### src/rtl/sd_cmd_pkg.sv
// Shared constants, FSM encoding and CRC7 step function for the SD command engine.
package sd_cmd_pkg;

  localparam logic [1:0] RESP_NONE = 2'b00;
  localparam logic [1:0] RESP_136  = 2'b01;
  localparam logic [1:0] RESP_48   = 2'b10;
  localparam logic [1:0] RESP_48B  = 2'b11;

  localparam int FRAME_LEN = 48;
  localparam int LONG_LEN  = 136;

  localparam logic [6:0] CRC7_POLY = 7'h09;

  typedef enum logic [2:0] {
    ST_IDLE,
    ST_SEND,
    ST_WAIT_RESP,
    ST_RECV,
    ST_DONE
  } state_e;

  // One serial CRC7 step; the feedback is the incoming bit xor the register MSB.
  function automatic logic [6:0] crc7_step(input logic [6:0] crc, input logic bit_in);
    logic fb;
    fb = bit_in ^ crc[6];
    return {crc[5:0], 1'b0} ^ (fb ? CRC7_POLY : 7'h00);
  endfunction

endpackage

### src/rtl/sd_crc7.sv
// Serial CRC7 (x^7 + x^3 + 1) accumulator; clear has priority over enable.
module sd_crc7 import sd_cmd_pkg::*; (
  input  logic       clk,
  input  logic       reset,
  input  logic       clear,
  input  logic       en,
  input  logic       bit_in,
  output logic [6:0] crc
);

  logic [6:0] crc_q, crc_d;

  always_comb begin
    crc_d = crc_q;
    if (clear) begin
      crc_d = 7'h00;
    end else if (en) begin
      crc_d = crc7_step(crc_q, bit_in);
    end
  end

  always_ff @(posedge clk) begin
    if (reset) begin
      crc_q <= 7'h00;
    end else begin
      crc_q <= crc_d;
    end
  end

  assign crc = crc_q;

endmodule

### src/rtl/sd_cmd_engine.sv
// SD CMD-line engine: serialises a 48-bit command with CRC7 and captures the card response.
// Define SD_CMD_RESP_CRC_EN to check CRC7 on 48-bit responses; otherwise crc_err stays 0.
module sd_cmd_engine import sd_cmd_pkg::*; #(
  parameter int RESP_TIMEOUT = 64,
  parameter int TO_W         = 7
) (
  input  logic         clk,
  input  logic         reset,
  input  logic         start,
  input  logic [5:0]   cmd_index,
  input  logic [31:0]  argument,
  input  logic [1:0]   resp_type,
  input  logic         cmd_in,
  output logic         cmd_out,
  output logic         cmd_oe,
  output logic         busy,
  output logic         done,
  output logic [127:0] response,
  output logic         timeout_err,
  output logic         crc_err,
  output logic         end_err,
  output logic         index_err
);

  state_e          state_q, state_d;
  logic [39:0]     tx_q, tx_d;
  logic [5:0]      tx_cnt_q, tx_cnt_d;
  logic [7:0]      rx_cnt_q, rx_cnt_d;
  logic [126:0]    rx_q, rx_d;
  logic [TO_W-1:0] to_q, to_d;
  logic [5:0]      idx_q, idx_d;
  logic [1:0]      type_q, type_d;
  logic [127:0]    resp_q, resp_d;
  logic            to_err_q, to_err_d, crc_err_q, crc_err_d;
  logic            end_err_q, end_err_d, idx_err_q, idx_err_d;

  logic            accept, tx_crc_en, rx_crc_bad, is_long;
  logic [6:0]      tx_crc;
  logic [2:0]      crc_sel;
  logic [127:0]    rx_next;

  assign accept    = (state_q == ST_IDLE) && start;
  assign is_long   = (type_q == RESP_136);
  assign rx_next   = {rx_q, cmd_in};
  assign crc_sel   = 3'(6'd46 - tx_cnt_q);
  assign tx_crc_en = (state_q == ST_SEND) && (tx_cnt_q < 6'd40);

  sd_crc7 u_tx_crc (
    .clk    (clk),
    .reset  (reset),
    .clear  (accept),
    .en     (tx_crc_en),
    .bit_in (tx_q[39]),
    .crc    (tx_crc)
  );

`ifdef SD_CMD_RESP_CRC_EN
  logic       rx_crc_en;
  logic [6:0] rx_crc;
  // The start bit is the first CRC-covered bit and is seen while still in WAIT_RESP.
  assign rx_crc_en = ((state_q == ST_WAIT_RESP) && !cmd_in) ||
                     ((state_q == ST_RECV) && (rx_cnt_q < 8'd40));
  sd_crc7 u_rx_crc (
    .clk    (clk),
    .reset  (reset),
    .clear  (accept),
    .en     (rx_crc_en),
    .bit_in (cmd_in),
    .crc    (rx_crc)
  );
  assign rx_crc_bad = (rx_crc != rx_next[7:1]);
`else
  logic unused_rx_crc_bits;
  assign unused_rx_crc_bits = ^rx_next[7:1];
  assign rx_crc_bad = 1'b0;
`endif

  always_comb begin
    state_d   = state_q;
    tx_d      = tx_q;
    tx_cnt_d  = tx_cnt_q;
    rx_cnt_d  = rx_cnt_q;
    rx_d      = rx_q;
    to_d      = to_q;
    idx_d     = idx_q;
    type_d    = type_q;
    resp_d    = resp_q;
    to_err_d  = to_err_q;
    crc_err_d = crc_err_q;
    end_err_d = end_err_q;
    idx_err_d = idx_err_q;
    cmd_out   = 1'b1;
    cmd_oe    = 1'b0;
    done      = 1'b0;
    case (state_q)
      ST_IDLE: begin
        if (start) begin
          state_d   = ST_SEND;
          tx_d      = {2'b01, cmd_index, argument};
          tx_cnt_d  = 6'd0;
          idx_d     = cmd_index;
          type_d    = resp_type;
          to_err_d  = 1'b0;
          crc_err_d = 1'b0;
          end_err_d = 1'b0;
          idx_err_d = 1'b0;
        end
      end
      ST_SEND: begin
        cmd_oe   = 1'b1;
        tx_cnt_d = tx_cnt_q + 6'd1;
        if (tx_cnt_q < 6'd40) begin
          cmd_out = tx_q[39];
          tx_d    = {tx_q[38:0], 1'b0};
        end else if (tx_cnt_q < 6'd47) begin
          cmd_out = tx_crc[crc_sel];
        end
        if (tx_cnt_q == 6'(FRAME_LEN - 1)) begin
          state_d = (type_q == RESP_NONE) ? ST_DONE : ST_WAIT_RESP;
          to_d    = TO_W'(1);
        end
      end
      ST_WAIT_RESP: begin
        // to_q counts cycles since the end bit; DONE lands RESP_TIMEOUT cycles after it.
        if (!cmd_in) begin
          state_d  = ST_RECV;
          rx_d     = rx_next[126:0];
          rx_cnt_d = 8'd1;
        end else if (to_q == TO_W'(RESP_TIMEOUT - 1)) begin
          state_d  = ST_DONE;
          to_err_d = 1'b1;
        end else begin
          to_d = to_q + TO_W'(1);
        end
      end
      ST_RECV: begin
        rx_d     = rx_next[126:0];
        rx_cnt_d = rx_cnt_q + 8'd1;
        if (rx_cnt_q == (is_long ? 8'(LONG_LEN - 1) : 8'(FRAME_LEN - 1))) begin
          state_d   = ST_DONE;
          end_err_d = ~cmd_in;
          if (is_long) begin
            resp_d = {8'h00, rx_next[127:8]};
          end else begin
            resp_d    = {96'h0, rx_next[39:8]};
            idx_err_d = (rx_next[45:40] != idx_q);
            crc_err_d = rx_crc_bad;
          end
        end
      end
      ST_DONE: begin
        done    = 1'b1;
        state_d = ST_IDLE;
      end
      default: state_d = ST_IDLE;
    endcase
  end

  always_ff @(posedge clk) begin
    if (reset) begin
      state_q   <= ST_IDLE;
      tx_q      <= '0;
      tx_cnt_q  <= '0;
      rx_cnt_q  <= '0;
      rx_q      <= '0;
      to_q      <= '0;
      idx_q     <= '0;
      type_q    <= RESP_NONE;
      resp_q    <= '0;
      to_err_q  <= 1'b0;
      crc_err_q <= 1'b0;
      end_err_q <= 1'b0;
      idx_err_q <= 1'b0;
    end else begin
      state_q   <= state_d;
      tx_q      <= tx_d;
      tx_cnt_q  <= tx_cnt_d;
      rx_cnt_q  <= rx_cnt_d;
      rx_q      <= rx_d;
      to_q      <= to_d;
      idx_q     <= idx_d;
      type_q    <= type_d;
      resp_q    <= resp_d;
      to_err_q  <= to_err_d;
      crc_err_q <= crc_err_d;
      end_err_q <= end_err_d;
      idx_err_q <= idx_err_d;
    end
  end

  assign busy        = (state_q == ST_SEND) || (state_q == ST_WAIT_RESP) || (state_q == ST_RECV);
  assign response    = resp_q;
  assign timeout_err = to_err_q;
  assign crc_err     = crc_err_q;
  assign end_err     = end_err_q;
  assign index_err   = idx_err_q;

endmodule

### config.mk
export PLATFORM = asap7
export DESIGN_NAME = sd_cmd_engine
export DESIGN_NICKNAME = d
export VERILOG_FILES = /design/src/rtl/sd_cmd_pkg.sv /design/src/rtl/sd_crc7.sv /design/src/rtl/sd_cmd_engine.sv
export SDC_FILE = /design/constraint.sdc
export NUM_CORES = 1
export LEC_CHECK = 0
export ABC_CLOCK_PERIOD_IN_PS = 420
export BUFFER_PORTS_ARGS = -buffer_cell BUFx2_ASAP7_75t_R
export CORE_UTILIZATION = 50
export CORNER = WC
export CTS_CLUSTER_SIZE = 24
export DETAILED_ROUTE_END_ITERATION = 6
export PLACE_DENSITY = 0.74
export SLEW_MARGIN = 20
export SYNTH_ARGS = -nofsm -noshare
export SYNTH_HDL_FRONTEND = slang
export SYNTH_SLANG_ARGS = --single-unit
### constraint.sdc
# times in ps, capacitances in fF
create_clock -name clk -period 420 [get_ports clk]
set_input_delay 63 -clock clk [delete_from_list [all_inputs] [get_ports clk]]
set_output_delay 63 -clock clk [all_outputs]
set_load 2 [all_outputs]
# --- After elaboration in Yosys (flattened, before gate mapping) ---
# Index checks and enable logic that the tools add are counted.
word_totals:
  reg_bits: 338
  input_bits: 44
  output_inout_bits: 136
  word_cells: 107
classes:
  add_sub_neg: 4
  order_cmp: 3
  n_eq_ne: 19
  muxes: 42
  bitwise: 3
  n_reduce_logical: 22
op_table:
  columns: ["op", "n"]
  rows:
  - ["$pmux W127 S2", 1]
  - ["$mux W127", 1]
  - ["$mux W120", 1]
  - ["$mux W40", 2]
  - ["$pmux W40 S2", 1]
  - ["$mux W7", 3]
  - ["$mux W3", 6]
  - ["$mux W8", 2]
  - ["$pmux W8 S2", 1]
  - ["$reduce_and A4 Y1", 4]
  - ["$mux W1", 14]
  - ["$ne A2 B2 Y1 const B", 7]
  - ["$pmux W7 S2", 1]
  - ["$lt A6 B6 Y1 const B", 2]
  - ["$pmux W3 S4", 1]
  - ["$pmux W6 S2", 1]
  - ["$reduce_bool A2 Y1", 5]
  - ["$add A8 B1 Y8 const B", 1]
  - ["$eq A8 B8 Y1", 1]
  - ["$pmux W1 S2", 4]
  - ["$reduce_and A2 Y1", 4]
  - ["$add A7 B1 Y7 const B", 1]
  - ["$eq A7 B6 Y1 const B", 1]
  - ["$xor A7 B7 Y7", 1]
  - ["other kinds (22)", 27]

# --- Depth between registers and ports, before layout ---
# Gate-level depths: netlist of run 1.
logic_depth:
  word_depth: 6
  ltp_mapped: 10
  depth_no_buf: 7

# --- Cells and area by module ---
# From an unflattened synthesis of run 1, not the netlist that was laid out.
unflattened:
  cells_unflattened: 1673
  area_unflattened_um2: 219.691
modules_own_cells:
  columns: ["mod", "instances", "cells_each", "area_per_inst_um2", "seq_area_each_um2"]
  rows:
  - ["sd_cmd_engine", 1, 1631, 214.209, 93.895]
  - ["sd_crc7", 1, 42, 5.482, 2.041]

# --- Least setup slack after synthesis of run 1 ---
# No wires, ideal clock.
synth_path:
  kind: "reg2out"
  from: "register state_q[2]"
  to: "output port cmd_out"
  arrival_ps: 412.5
  t_required_ps: 357.0
  slack_ps: -55.5
  stages_incl_launch_ff: 9
  path_buffers: 2
  path_cell_list: "DFFHQNx1 -> INVx1 -> OR3x1 -> BUFx3 -> INVx3 -> BUFx2 -> AND5x1 -> OAI21x1 -> OA21x2"
synth_between:
  elab_chain_len: 2
synth_rtl:
  columns: ["element", "line", "source"]
  rows:
  - ["start: declaration", "sd_cmd_engine.sv:25", "state_e state_q, state_d;"]
  - ["start signal: assignment", "sd_cmd_engine.sv:175", "state_q <= state_d;"]
  - ["$eq A3 B1 Y1", "sd_cmd_engine.sv:95", "case (state_q)"]
  - ["$mux W1", "sd_cmd_engine.sv:95", null]
  - ["end: declaration", "sd_cmd_engine.sv:14", "output logic cmd_out,"]
# Every way passes these cells.

# --- Worst setup path in the final report of run 1 ---
# Same ends and word-level chain as after synthesis.

==> flow_results.org, run 1 <==
** Floorplanning
- The die is 23.0 um wide.
- Standard cell core area :: 434 um2
- After floorplanning, the core was divided into 77 placement rows.
- In this run the count of I/O pins placed on the die edge is 180.
- From bottom edge to top edge, the die measures 23.0 um.
- Overall die area :: 527 um2
- Initial core utilization :: 50.6%

** Worst hold path
- Worst min-delay path category :: primary input to register
- In this run the most critical hold path is launched from argument[19].

** Drt
- The final layout contains routed wiring with a total length of 4.49 mm.
- Total via count after detailed routing :: 15000
- For this run, design rule violations remaining after detail routing come to 0.
- Initial detailed-routing violation count :: 442
- Final antenna-violating net count :: 0
- The first TritonRoute pass finished after 4 iterations.
- After detailed routing, the average wire length per cell comes to 2.16 um.
- In the routed layout, each cell is associated on average with a via count of 7.22.

** Flow run
- Max-cap violation count :: 0

** STA
- Setup violations remaining at the end of the flow were counted as 302.
- Between clock sinks in the finished design, the worst skew comes to 12.3 ps.
- The number of endpoints with negative hold slack in the final report came to 0.
- Measured against its own limit, the worst slew margin works out to 42.1%.
- After layout, the worst setup slack is -123 ps.
- Total negative slack for setup checks :: -9222 ps
- Of the available clock period, the critical path in the final layout requires 129%.
- Slew of the pin with the lowest slew margin :: 185 ps
- For this run, the top clock speed supported by timing is 1840 MHz.
- Counting I/O delays and the setup requirement, the final critical path takes 543 ps.
- Setup repair after global routing could not meet its margin everywhere.
- Slew Limit Fails :: 0

** Placed design
- Count of port buffers added during placement :: 170
- After legalization and detailed placement, the total HPWL measured 2.66 mm.
- Routability congestion estimate from global placement :: 0.541
- Worst setup slack before clock tree synthesis :: -10.1 ps
- Placed cell count :: 1850

** Final layout
- Leaving out fill and tap cells, the most frequent cell in the layout is DFFHQNx1_ASAP7_75t_R.
- For this run, the number of standard cells in the final layout without fillers is 2080.
- Of the cells placed in the final design, the portion with a size suffix greater than 1 is 44.9%.
- In the final design database the tool counted 1939 nets.
- Area growth from synthesis to layout :: 18.2%
- Leaving out fill and tap cells, the most frequent cells in the layout are DFFHQNx1_ASAP7_75t_R, BUFx2_ASAP7_75t_R, INVx1_ASAP7_75t_R.
- Number of antenna cells inserted :: 0

** Worst setup path
- At the worst endpoint, the arrival time is 480 ps.
- Critical path startpoint :: state_q[2]$_SDFFE_PP0P_
- The worst setup path is of the register to output port kind.
- The worst register-to-register path begins at state_q[0]$_SDFFE_PP0P_.
- Crit start category :: register
- Endpoint required time on the critical path :: 357 ps
- Along the worst path, the maximum fanout reaches 4.
- Capturing element type of the critical path :: output port

** Run status
- The checks that failed: setup timing.
- The flow ran to the end, but the final reports show violations.

** Global route
- Wire length of the first global-routing pass :: 6.74 mm
- Global routing finished with a remaining overflow of 0.
- Entering global routing, the biggest net connects 54 pins.
- Number of global-route vias before repair :: 13700
- Overall routing resource usage :: 9.50%

** Power
- Sequential share of power :: 42.0%
- Worst ir drop on vdd :: 3520 uV
- For this design the ratio of total power to cell area is 9980 nW/um2.
- The completed layout was analyzed and its total power is 2.59 mW.
- In this run, the clock network consumes 23.8% of the power.
- Summed over all cells, the static leakage comes to 4160 nW.
- Combinational Power Share :: 34.1%
- The internal portion of the total power is 1.85 mW.
- The analysis attributes to net switching a power of 0.736 mW.
- In this run switching power makes up 28.4% of total power.

** Clock network
- The longest clock path from root to sink contains 3 buffers.
- TritonCTS created 41 clock buffers.
- CTS tree :: done
- The cell sitting at the root of the clock tree is a BUFx4_ASAP7_75t_R.
- Clock latency on the worst-skew pair, taken at its later pin, is 147 ps.
- Reg clk slew, reported paths :: 23 ps
- Deepest level of the CTS H-tree :: 2
- The tree built by TritonCTS fans out to 329 sinks.

** Yosys
- Number of distinct standard cells referenced by the synthesized netlist :: 35
- Summing the areas of all fa, ha and maj instances in the mapped netlist gives 0% of the synthesized area.
- After synthesis, flip-flops and latches occupy 43.7% of the total area.
- Top_reg_cell synth :: DFFHQNx1_ASAP7_75t_R
- The mapped netlist covers 220 um2.
- For this run, the number of Yosys warnings is 1.
- By area, the combinational part of the netlist is dominated by compound AO/OA/AOI/OAI gates.
- Xor-xnor portion of the synthesized cell area :: 0.438%
- In this run the mean area of a mapped cell was 0.127 um2.
- Summing the areas of all compound-gate instances in the mapped netlist gives 29.6% of the synthesized area.
- The cell count after synthesis came out at 1734.
- Synthesized-area fraction occupied by and/or/nand/nor cells :: 9.71%
- After synthesis the netlist holds a flip-flop and latch count of 329.
- Counting flops with an async set or reset pin after synthesis yields a share of 0%.
what timing repair did:
item,in CTS,in global routing
pin swaps,22,79
hold buffers,48,3
setup buffers,33,29
hold endpoints to repair,53,3
gates cloned,27,20
resized for setup,110,149
endpoints found under the setup margin,135,313
synthesized netlist by cell type, types with 2 or more instances:
cell type / number / area [um2]
BUFx2_ASAP7_75t_R: 295 / 21.5
BUFx4f_ASAP7_75t_R: 2 / 0.233
OR2x2_ASAP7_75t_R: 4 / 0.350
AND3x1_ASAP7_75t_R: 6 / 0.525
XOR2x2_ASAP7_75t_R: 5 / 0.802
OAI22x1_ASAP7_75t_R: 90 / 13.1
BUFx3_ASAP7_75t_R: 11 / 0.962
AOI21x1_ASAP7_75t_R: 13 / 1.52
AND2x2_ASAP7_75t_R: 101 / 8.84
INVx1_ASAP7_75t_R: 281 / 12.3
NOR2x1_ASAP7_75t_R: 18 / 1.57
OR4x1_ASAP7_75t_R: 5 / 0.510
BUFx12f_ASAP7_75t_R: 3 / 0.787
AND5x1_ASAP7_75t_R: 4 / 0.467
NAND2x1_ASAP7_75t_R: 71 / 6.21
AOI211x1_ASAP7_75t_R: 35 / 6.12
OAI21x1_ASAP7_75t_R: 7 / 0.816
OR3x1_ASAP7_75t_R: 24 / 2.10
OA211x2_ASAP7_75t_R: 217 / 25.3
AO21x1_ASAP7_75t_R: 177 / 15.5
DFFHQNx1_ASAP7_75t_R: 329 / 95.9
BUFx6f_ASAP7_75t_R: 3 / 0.437
AO221x1_ASAP7_75t_R: 5 / 0.729
OA21x2_ASAP7_75t_R: 17 / 1.74
state kept, by name, indices dropped and copies added (netlist names):
register,flops
end_err,1
idx_q,6
index_err,1
response,120
rx_cnt_q,8
rx_q,127
state_q,3
timeout_err,1
to_q,7
tx_cnt_q,6
tx_q,40
type_q,2
u_tx_crc.crc,7
through the flow:
step / utilization (%) / hold WS, ps / cell area (um2)
after floorplan: - / 71.0 / 221
after global placement: 51.3 / 78.7 / 223
after detailed placement: 51.3 / 78.6 / 223
after CTS: 57.1 / 2.77 / 248
after global routing: 59.8 / 0.442 / 260
final: 59.8 / 11.6 / 260
cells by family (layout without fill, tap and decap cells):
group | count (synthesis) | count (layout)
xor+xnor | 6 | 6
other cells | 1 | 9
flops | 329 | 329
buf+inv | 597 | 778
compound gates | 563 | 563
simple gates | 238 | 241
power groups by stage:
stage / sequential (mW) / clock [mW] / combinational [mW]
CTS: 1.09 / 0.622 / 0.772
finish: 1.09 / 0.618 / 0.885
global placement: 1.12 / 0 / 0.659
detailed placement: 1.12 / 0 / 0.667
floorplan: 1.11 / 0 / 0.682
global route: 1.10 / 0.648 / 0.921
worst paths after layout:
path	slack, ps	end	depth (start not counted)
setup / recovery	-123	cmd_out	7
hold / removal	12	tx_q[19]$_SDFFE_PP0P_	5
setup reg to reg	-58	tx_q[33]$_SDFFE_PP0P_	10
hold reg to reg	78	timeout_err$_SDFFE_PP0P_	1
layer usage:
layer	global-route usage (%)	vias to the layer above	wire, um	share of wire (%)
M7	0	-	0	0
M1	-	5925	-	-
M3	19.2	802	2210	49
M6	0	0	0	0
M2	22.1	8145	1760	39
M5	2.07	0	118	2.6
M4	2.98	137	401	8.9
critical path, stage by stage (launching register included):
cell and delay [ps]:
DFFHQNx1_ASAP7_75t_R 89, INVx2_ASAP7_75t_R 19, OR3x1_ASAP7_75t_R 61, INVx4_ASAP7_75t_R 20
AND5x1_ASAP7_75t_R 67, OAI21x1_ASAP7_75t_R 20, OA21x2_ASAP7_75t_R 31, BUFx6f_ASAP7_75t_R 28
area by class of cell:
cell class / count / area, um2
Fill cell: 2061 / 175
Sequential cell: 329 / 95.9
Multi-Input combinational cell: 810 / 89.0
Timing Repair Buffer: 421 / 46.8
Inverter: 283 / 12.5
Clock buffer: 74 / 10.6
Tap cell: 154 / 4.49
Tie cell: 9 / 0.394
Power figures use the tool's default switching activity.
==> inputs of run 2 (changes only) <==
--- a/config.mk
+++ b/config.mk
@@ -5,13 +5,14 @@
 export SDC_FILE = /design/constraint.sdc
 export NUM_CORES = 1
 export LEC_CHECK = 0
-export ABC_CLOCK_PERIOD_IN_PS = 420
+export ABC_CLOCK_PERIOD_IN_PS = 640
 export BUFFER_PORTS_ARGS = -buffer_cell BUFx2_ASAP7_75t_R
 export CORE_UTILIZATION = 50
 export CORNER = WC
+export CTS_BUF_LIST = BUFx2_ASAP7_75t_R BUFx4_ASAP7_75t_R BUFx8_ASAP7_75t_R
 export CTS_CLUSTER_SIZE = 24
 export DETAILED_ROUTE_END_ITERATION = 6
-export PLACE_DENSITY = 0.74
+export PLACE_DENSITY = 0.71
 export SLEW_MARGIN = 20
 export SYNTH_ARGS = -nofsm -noshare
 export SYNTH_HDL_FRONTEND = slang
==> constraint.sdc (replaced) <==
# times in ps, capacitances in fF
create_clock -name clk -period 640 [get_ports clk]
set_input_delay 96 -clock clk [delete_from_list [all_inputs] [get_ports clk]]
set_output_delay 96 -clock clk [all_outputs]
set_load 2 [all_outputs]
==> run 2 against run 1 <==
Net effect: the flow now finishes without violations; sequential power shrank 34%; combinational power fell by 53%; global-route usage fell by 1.1 points; largest power group unchanged.
==> flow_results.org, run 2 (synthesized netlist as in run 1, its figures left out) <==
** Run status
- Outcome :: finished clean

** Drt
- Initial detailed-routing violation count :: 414 (-6.3%)
- DR WL M4 :: 352 um (-12%)
- Remaining design rule violation count :: 0 (unchanged)
- The via-per-instance ratio is 7.35 (+1.9%).
- Average wire per cell in the routed design :: 2.02 um (-6.3%)
- The wire length on M2 is 1.51 mm (-14%).
- Total via count after detailed routing :: 13700 (-8.5%)
- The number of routed nets with antenna violations was 0 (unchanged).
- The iteration count of the initial detailed-routing pass was 4 (unchanged).
- The detailed-route wire length came to 3.78 mm (-16%).
- The M3 layer wire length in the routed design is 1.79 mm (-19%).

** Worst setup path
- STA classifies the critical path startpoint as a register.
- Arrival time of the worst setup path :: 517 ps (+37 ps)
- By startpoint and endpoint, the worst setup path is classified as register to output port.
- Capturing element type of the critical path :: output port
- In this run the critical register-to-register path is launched from state_q[1]$_SDFFE_PP0P_.
- The largest fanout on the critical path is 5 (+1).
- RR Endpoint :: rx_q[74]$_SDFFE_PP0P_
- FF-to-FF setup slack :: 90 ps (+148 ps)
- Worst Reg-to-Reg Cells :: 6 (-4)
- Endpoint required time on the critical path :: 544 ps (+187 ps)

** Power
- The overall power consumption was 1.51 mW (-42%).
- Leakage power of the design :: 3180 nW (-24%)
- Power per standard cell area :: 6660 nW/um2 (-33%)
- Worst ir drop on vdd :: 2030 uV (-42%)

** STA
- Relative max-transition margin :: 19.1% (-23 points)
- The slew at the pin with the worst max-slew slack was 259 ps (+73.7 ps).
- Final hold violation count :: 0 (unchanged)
- The number of pins with negative max-slew slack in the final report was 0 (unchanged).
- The setup total negative slack was 0 ps (+9222 ps).
- Ratio of final minimum period to clock period :: 95.8%
- The worst path needs 613 ps of the cycle, external delays included.
- Setup repair after global routing left no endpoint under its margin.
- Worst Clk Skew :: 14.3 ps (+2.06 ps)
- Endpoints failing setup :: 0 (-100%)
- Based on the critical path, the design can be clocked at up to 1630 MHz.

** Global route
- The number of global-route vias before repair is 12700 (-7.3%).
- GRT Residual Overflow :: 0 (unchanged)
- Wire length of the first global-routing pass :: 6.10 mm (-9.5%)
- The total global-route track usage is 8.44% (-1.1 points).
- Maximum number of pins on one net before global-route repair :: 124 (+130%)

** Floorplanning
- The number of placement rows was 77 (unchanged).
- Horizontal die dimension :: 23.0 um (unchanged)
- Overall die area :: 527 um2 (unchanged)
- The vertical extent of the die came to 23.0 um (unchanged).
- The effective utilization at floorplan was 50.6% (unchanged).
- The I/O pin count came to 180 (unchanged).
- Standard cell core area :: 434 um2 (unchanged)

** Placed design
- Placed wire-length estimate after detailed placement :: 2.44 mm (-8.3%)
- The last weighted congestion value of the routability-driven placer is 0.527 (-2.6%).
- The count of input and output buffers was 170 (unchanged).
- The instance area at placement is 216 um2 (-3.1%).

** Flow run
- The number of maximum-capacitance constraint violations is 0 (unchanged).

** Worst hold path
- Endpoint with the worst hold slack :: tx_q[17]$_SDFFE_PP0P_
- Hold Path Stages :: 4 (-1)
- Worst min-delay path category :: primary input to register
- Worst hold path startpoint :: argument[17]

** Final layout
- Proportion of layout cells with a drive suffix above 1 :: 37.4% (-7.5 points)
- The final instance area is 227 um2 (-12%).
- Top library cells by usage in the layout, fill and taps aside :: DFFHQNx1_ASAP7_75t_R, INVx1_ASAP7_75t_R, OA211x2_ASAP7_75t_R
- Layout filler cell count :: 2148 (+4.2%)
- Most common cell after layout, fill and taps aside :: DFFHQNx1_ASAP7_75t_R
- Number of antenna cells inserted :: 0 (unchanged)
- Counting flops per register, the top entry is rx_q.
- The area growth from synthesis to layout is 3.48%.
- The number of flip-flops in the largest register came to 127 (unchanged).
- The net total in the final layout came to 1730 (-11%).

** Clock network
- Count of clock tree sinks :: 329 (unchanged)
- TritonCTS built the clock tree.
- CTS placed an instance of BUFx4_ASAP7_75t_R at the clock tree root.
- The number of buffers created by CTS came to 41 (unchanged).
- Reg clk slew, reported paths :: 23 ps (about the same)
- The deepest clock path buffer count is 3 (unchanged).
- Deepest level of the CTS H-tree :: 2 (unchanged)
- Insertion delay of the later-clocked pin in the worst-skew pair :: 151 ps (+4 ps)
run 2: cell types whose count changed in the layout (fill, tap and decap cells not counted), sizes merged:
cell and change:
BUF -216, INV +7, AND2 -2, NAND2 -1
run 2: area by class of cell:
cell class              instances  area, um2  area share, %
clock buffers                  65       9.27           4.08
clock inverters                 6      0.452          0.199
inverters                     283       12.5           5.49
multi-input cells             807       87.5           38.5
flip-flops and latches        329       96.0           42.2
well taps                     154       4.49           1.97
tie cells                       9      0.394          0.173
repair buffers                214       16.8           7.39
repair inverters                1     0.0583         0.0256
run 2: worst max-delay path, stage by stage (launching register included):
cell and delay [ps]:
DFFHQNx1_ASAP7_75t_R 92, OR3x1_ASAP7_75t_R 45, INVx1_ASAP7_75t_R 35, OR2x2_ASAP7_75t_R 50, OA211x2_ASAP7_75t_R 60, OAI21x1_ASAP7_75t_R 21
OA21x2_ASAP7_75t_R 33, BUFx2_ASAP7_75t_R 32
run 2: how the worst max path moves through the flow:
stage	start	endpoint	slack [ps]	cells after the start
detailed placement	state_q[1]$_SDFFE_PP0P_	tx_q[22]$_SDFFE_PP0P_	69	7
floorplan	state_q[2]$_SDFFE_PP0P_	cmd_out	132	8
global route	tx_cnt_q[1]$_SDFFE_PP0P_	cmd_out	1	7
finish	tx_cnt_q[1]$_SDFFE_PP0P_	cmd_out	27	7
global placement	state_q[1]$_SDFFE_PP0P_	tx_q[24]$_SDFFE_PP0P_	83	7
CTS	tx_cnt_q[2]$_SDFFE_PP0P_	cmd_out	15	7
run 2: repair_timing:
action	CTS	global route
hold buffers	7	0
resized for setup	3	0
setup buffers	9	1
hold endpoints to repair	6	0
endpoints found under the setup margin	1	1
cloned	1	0
run 2: report_power, final:
part           internal [mW]  switching [mW]  leakage [nW]
clock network          0.211           0.167           173
registers              0.657          0.0586           854
logic                  0.205           0.213          2160
run 2: metal layers:
metal  global-route usage (%)  share of wire [%]  up-vias
M2                       19.6                 40     7377
M3                       16.4                 47      721
M4                       2.96                9.3      137
M7                          0                  0        -
M6                          0                  0        0
M1                          -                  -     5501
M5                       2.47                3.4        0
run 2: stage by stage:
stage	cells	utilization, %	setup WS (ps)	hold slack (ps)
after floorplan	1742	-	132	75.6
after global placement	1777	49.7	83.1	78.7
after detailed placement	1777	49.7	69.2	79.0
after CTS	1865	52.2	14.7	6.44
after global routing	1868	52.3	1.49	0.737
final	1868	52.3	26.9	14.1
==> inputs of run 3 (changes only) <==
--- a/config.mk
+++ b/config.mk
@@ -5,7 +5,8 @@
 export SDC_FILE = /design/constraint.sdc
 export NUM_CORES = 1
 export LEC_CHECK = 0
-export ABC_CLOCK_PERIOD_IN_PS = 640
+export ABC_AREA = 1
+export ABC_CLOCK_PERIOD_IN_PS = 610
 export BUFFER_PORTS_ARGS = -buffer_cell BUFx2_ASAP7_75t_R
 export CORE_UTILIZATION = 50
 export CORNER = WC
==> constraint.sdc (replaced) <==
# times in ps, capacitances in fF
create_clock -name clk -period 610 [get_ports clk]
set_input_delay 91.5 -clock clk [delete_from_list [all_inputs] [get_ports clk]]
set_output_delay 91.5 -clock clk [all_outputs]
set_load 2 [all_outputs]
==> run 3 against run 2 <==
Net effect: clock-buffer cell count down 1; largest power group unchanged; largest cell class unchanged; clock skew down 3.3 ps; setup slack better by 18 ps; critical endpoint unchanged; critical path type unchanged; first-iteration DRC count down 11%; sequential share of layout area down 1.9 points.
==> flow_results.org, run 3 <==
** Floorplanning
- The die outline width came to 22.7 um (-0.99%).
- The effective utilization at floorplan came to 50.7% (+0.084 points).
- The vertical extent of the die is 22.7 um (-0.99%).
- The core area is 424 um2 (-2.3%).
- The full die area was 517 um2 (-2.0%).
- Num ports :: 180 (unchanged)
- Placement Rows :: 76 (-1.3%)

** Worst setup path
- Max stage delay on crit path :: 108 ps (+16 ps)
- The slowest stage of the critical path is the DFFHQNx1_ASAP7_75t_R cell.
- The worst register-to-register path ends at response[66]$_SDFFE_PP0P_.
- Critical path buffer and inverter count :: 1 (-1)
- The largest fanout on the critical path is 5 (unchanged).
- Count of cell instances traversed by the critical path :: 6 (-1)
- FF-to-FF setup slack :: 82 ps (-8 ps)
- By instance count, the cell type seen most on the critical path is AOI21x1_ASAP7_75t_R.
- Capturing element type of the critical path :: output port
- STA classifies the critical path startpoint as a register.
- The path depth of the worst reg2reg path is 7 (+1).
- The startpoint identified for the worst register-to-register timing path is state_q[1]$_SDFFE_PP0P_.
- Cells traversed along the worst timing path :: NOR2x1 > AND2x2 > OR4x1 > AOI21x1 > AOI21x1 > BUFx2
- Top delay family on crit path :: simple AND/OR/NAND/NOR gates
- Arrival time of the worst setup path :: 474 ps (-43 ps)
- The required time of the critical path came to 519 ps (-26 ps).
- Category of the critical setup timing path :: register to output port

** STA
- Final hold violation count :: 0 (unchanged)
- Subtracting the final worst setup slack from the clock period gives 565 ps.
- The slew at the pin with the worst max-slew slack came to 269 ps (+10.4 ps).
- The largest clock skew in the final design came to 11.0 ps (-3.33 ps).
- Derived from the worst setup path, the maximum achievable clock frequency is 1770 MHz.
- Total negative slack for setup checks :: 0 ps (unchanged)
- The number of pins with negative max-slew slack in the final report was 0 (unchanged).
- The worst hold slack across all endpoints came to 17.2 ps (+3.07 ps).
- Smallest setup slack after layout :: 44.8 ps (+17.9 ps)
- The final number of setup-violating endpoints came to 0 (unchanged).
- Setup repair after global routing left no endpoint under its margin.
- Relative max-transition margin :: 15.8% (-3.2 points)
- Ratio of final minimum period to clock period :: 92.7%

** Final layout
- Ranked by flip-flop count, first place goes to rx_q.
- Most common cell after layout, fill and taps aside :: OA21x2_ASAP7_75t_R
- Number of antenna cells inserted :: 0 (unchanged)
- The flip-flop and latch area is 95.9 um2 (about the same).
- Top library cells by usage in the layout, fill and taps aside :: OA21x2_ASAP7_75t_R, DFFHQNx1_ASAP7_75t_R, INVx1_ASAP7_75t_R
- Area growth from synthesis to layout :: 10.8%
- Area of the multi-input gates :: 95.7 um2 (+9.4%)
- The final core utilization came to 56.1% (+3.8 points).
- Proportion of layout cells with a drive suffix above 1 :: 43.9% (+6.5 points)
- The count of filler cells inserted in the layout is 2185 (+1.7%).
- Flip-flop count of the largest register, all copies and words added :: 127 (unchanged)
- The final cell count without fillers came to 2066 (+11%).
- Final net count :: 1936 (+12%)
- The final instance area was 238 um2 (+4.8%).

** Placed design
- The instance area at placement is 225 um2 (+4.3%).
- The setup slack after placement came to 90.9 ps (+21.6 ps).
- The count of input and output buffers came to 170 (unchanged).
- The detailed-placement wirelength estimate is 2.47 mm (+1.3%).
- Routability congestion estimate from global placement :: 0.540 (+2.4%)
- Placed cell count :: 1954 (+10%)

** Yosys
- The number of synthesized register bits is 329 (unchanged).
- The count of distinct cell types in the synthesized netlist was 30 (-14%).
- Post-synthesis instance area :: 215 um2 (-2.2%)
- For this run, the leading register cell type out of synthesis is DFFHQNx1_ASAP7_75t_R.
- Number of standard cells after synthesis :: 1730 (-0.23%)
- The proportion of synthesized chip area in sequential cells came to 44.6% (+0.96 points).
- Most numerous cell types in the synthesized netlist :: OA21x2_ASAP7_75t_R, DFFHQNx1_ASAP7_75t_R, INVx1_ASAP7_75t_R
- Area fraction of the dominant cell type after synthesis :: 44.6% (+0.96 points)
- The fraction of registers with async set/reset is 0% (unchanged).
- Warnings, synthesis :: 1 (unchanged)
- Cell accounting for the most synthesized area :: DFFHQNx1_ASAP7_75t_R
- The average size of a mapped cell is 0.124 um2 (-1.9%).
- Library cell with the highest instance count after synthesis :: OA21x2_ASAP7_75t_R
- Yosys attributes the largest share of cell area to DFFHQNx1_ASAP7_75t_R, OA21x2_ASAP7_75t_R, INVx1_ASAP7_75t_R, AOI21x1_ASAP7_75t_R, AND2x2_ASAP7_75t_R.

** Global route
- The global-route wire length before repair came to 6.28 mm (+3.0%).
- Maximum number of pins on one net before global-route repair :: 90 (-27%)
- The total global-route track usage came to 8.98% (+0.54 points).
- The final global-route overflow total is 0 (unchanged).
- The number of global-route vias before repair came to 13400 (+5.5%).

** Clock network
- TritonCTS Buffers :: 41 (unchanged)
- Reg clk slew, reported paths :: 22 ps (about the same)
- CTS Buffer Depth :: 3 (unchanged)
- The count of H-tree levels built during CTS is 2 (unchanged).
- Insertion delay of the later-clocked pin in the worst-skew pair :: 144 ps (-7 ps)
- CTS placed an instance of BUFx4_ASAP7_75t_R at the clock tree root.
- Count of clock tree sinks :: 329 (unchanged)
- CTS tree :: done

** Drt
- DR WL M4 :: 315 um (-11%)
- The number of routed nets with antenna violations is 0 (unchanged).
- The M3 layer wire length in the routed design is 1.81 mm (+1.2%).
- Post-DR vias/cell :: 6.90 (-6.2%)
- Remaining design rule violation count :: 0 (unchanged)
- The vias after detailed routing is 14200 (+3.7%).
- The iteration count of the initial detailed-routing pass was 3 (-1).
- The wire length on M2 was 1.57 mm (+4.4%).
- Overall routed net length :: 3.83 mm (+1.3%)
- Initial detailed-routing violation count :: 368 (-11%)
- The post-detailed-route wirelength per cell was 1.85 um (-8.4%).

** Power
- Switching Share :: 27.7% (-1.3 points)
- The internal power was 0.991 mW (-7.6%).
- The leakage power total is 3330 nW (+4.5%).
- The net switching power figure was 0.381 mW (-13%).
- The share of power burned in the clock network came to 28.7% (+3.8 points).
- Power per standard cell area :: 5770 nW/um2 (-13%)
- The sequential group share of total power is 47.5% (+0.2 points).
- Final Power :: 1.37 mW (-9.2%)
- Combinational Power Share :: 23.8% (-3.9 points)
- The largest vdd supply drop came to 2450 uV (+21%).

** Worst hold path
- The tightest min-delay check is of the primary input to register type.
- Hold Path Stages :: 3 (-1)
- In this run the most critical hold path is launched from reset.
- Endpoint with the worst hold slack :: response[40]$_SDFFE_PP0P_

** Run status
- The run finished with clean final reports.

** Flow run
- The number of maximum-capacitance constraint violations came to 0 (unchanged).
-- run 3: cell count changes in the layout (fill, tap and decap cells not counted), moves of 15 or more --
cell / previous run / this run
BUFx2_ASAP7_75t_R: 209 / 239
OA211x2_ASAP7_75t_R: 217 / 9
OR3x1_ASAP7_75t_R: 24 / 9
AO21x1_ASAP7_75t_R: 176 / 94
NOR2x1_ASAP7_75t_R: 18 / 33
OA21x2_ASAP7_75t_R: 17 / 392
AOI21x1_ASAP7_75t_R: 13 / 95
AOI211x1_ASAP7_75t_R: 35 / 3
AND3x1_ASAP7_75t_R: 6 / 98
OAI22x1_ASAP7_75t_R: 90 / 0
-- run 3: power by group through the flow --
stage | combinational (mW) | clock (mW) | sequential (mW)
after CTS | 0.324 | 0.400 | 0.653
final | 0.327 | 0.395 | 0.652
after global placement | 0.316 | 0 | 0.670
after global routing | 0.345 | 0.418 | 0.656
after detailed placement | 0.318 | 0 | 0.670
after floorplan | 0.298 | 0 | 0.665
-- run 3: cell families (layout without fill, tap and decap cells) --
logic type | count (synthesis) | in the layout | share of synthesized area [%]
buf+inv | 434 | 610 | 10.9
other cells | 1 | 9 | 0.0203
compound gates | 608 | 608 | 29.2
simple gates | 349 | 349 | 14.6
flops | 329 | 329 | 44.6
xor+xnor | 9 | 9 | 0.671
-- run 3: how the worst max path moves through the flow --
stage | startpoint | end
after floorplan | state_q[0]$_SDFFE_PP0P_ | cmd_out
after detailed placement | state_q[0]$_SDFFE_PP0P_ | tx_q[16]$_SDFFE_PP0P_
after global placement | state_q[0]$_SDFFE_PP0P_ | tx_q[14]$_SDFFE_PP0P_
after global routing | tx_cnt_q[1]$_SDFFE_PP0P_ | cmd_out
final | tx_cnt_q[1]$_SDFFE_PP0P_ | cmd_out
after CTS | state_q[0]$_SDFFE_PP0P_ | cmd_out
-- run 3: per-layer routing --
metal | GRT usage (%) | vias up | part of all wire (%)
M7 | 0 | - | 0
M6 | 0 | 0 | 0
M5 | 2.08 | 0 | 3.3
M4 | 2.99 | 143 | 8.2
M3 | 17.8 | 563 | 47
M2 | 21.1 | 7701 | 41
M1 | - | 5841 | -
-- run 3: worst min-delay path, cell delays in order --
cell and delay (ps):
BUFx3_ASAP7_75t_R 23, INVx4_ASAP7_75t_R 27, OA21x2_ASAP7_75t_R 35
-- run 3: final cells by class --
class                      count  share of cell area, %
sequential                   329                   40.3
multi-input combinational    966                   40.2
timing repair buffer         246                   7.96
inverter                     299                   5.56
clock buffer                  64                   3.99
tap                          152                   1.86
tie                            9                  0.165
clock inverter                 1                 0.0367
-- run 3: repair_timing --
action | in CTS | in global routing
setup buffers | 1 | 5
hold buffers | 35 | 6
gates resized for setup | 1 | 0
endpoints found under the setup margin | 1 | 1
endpoints found under the hold margin | 35 | 6
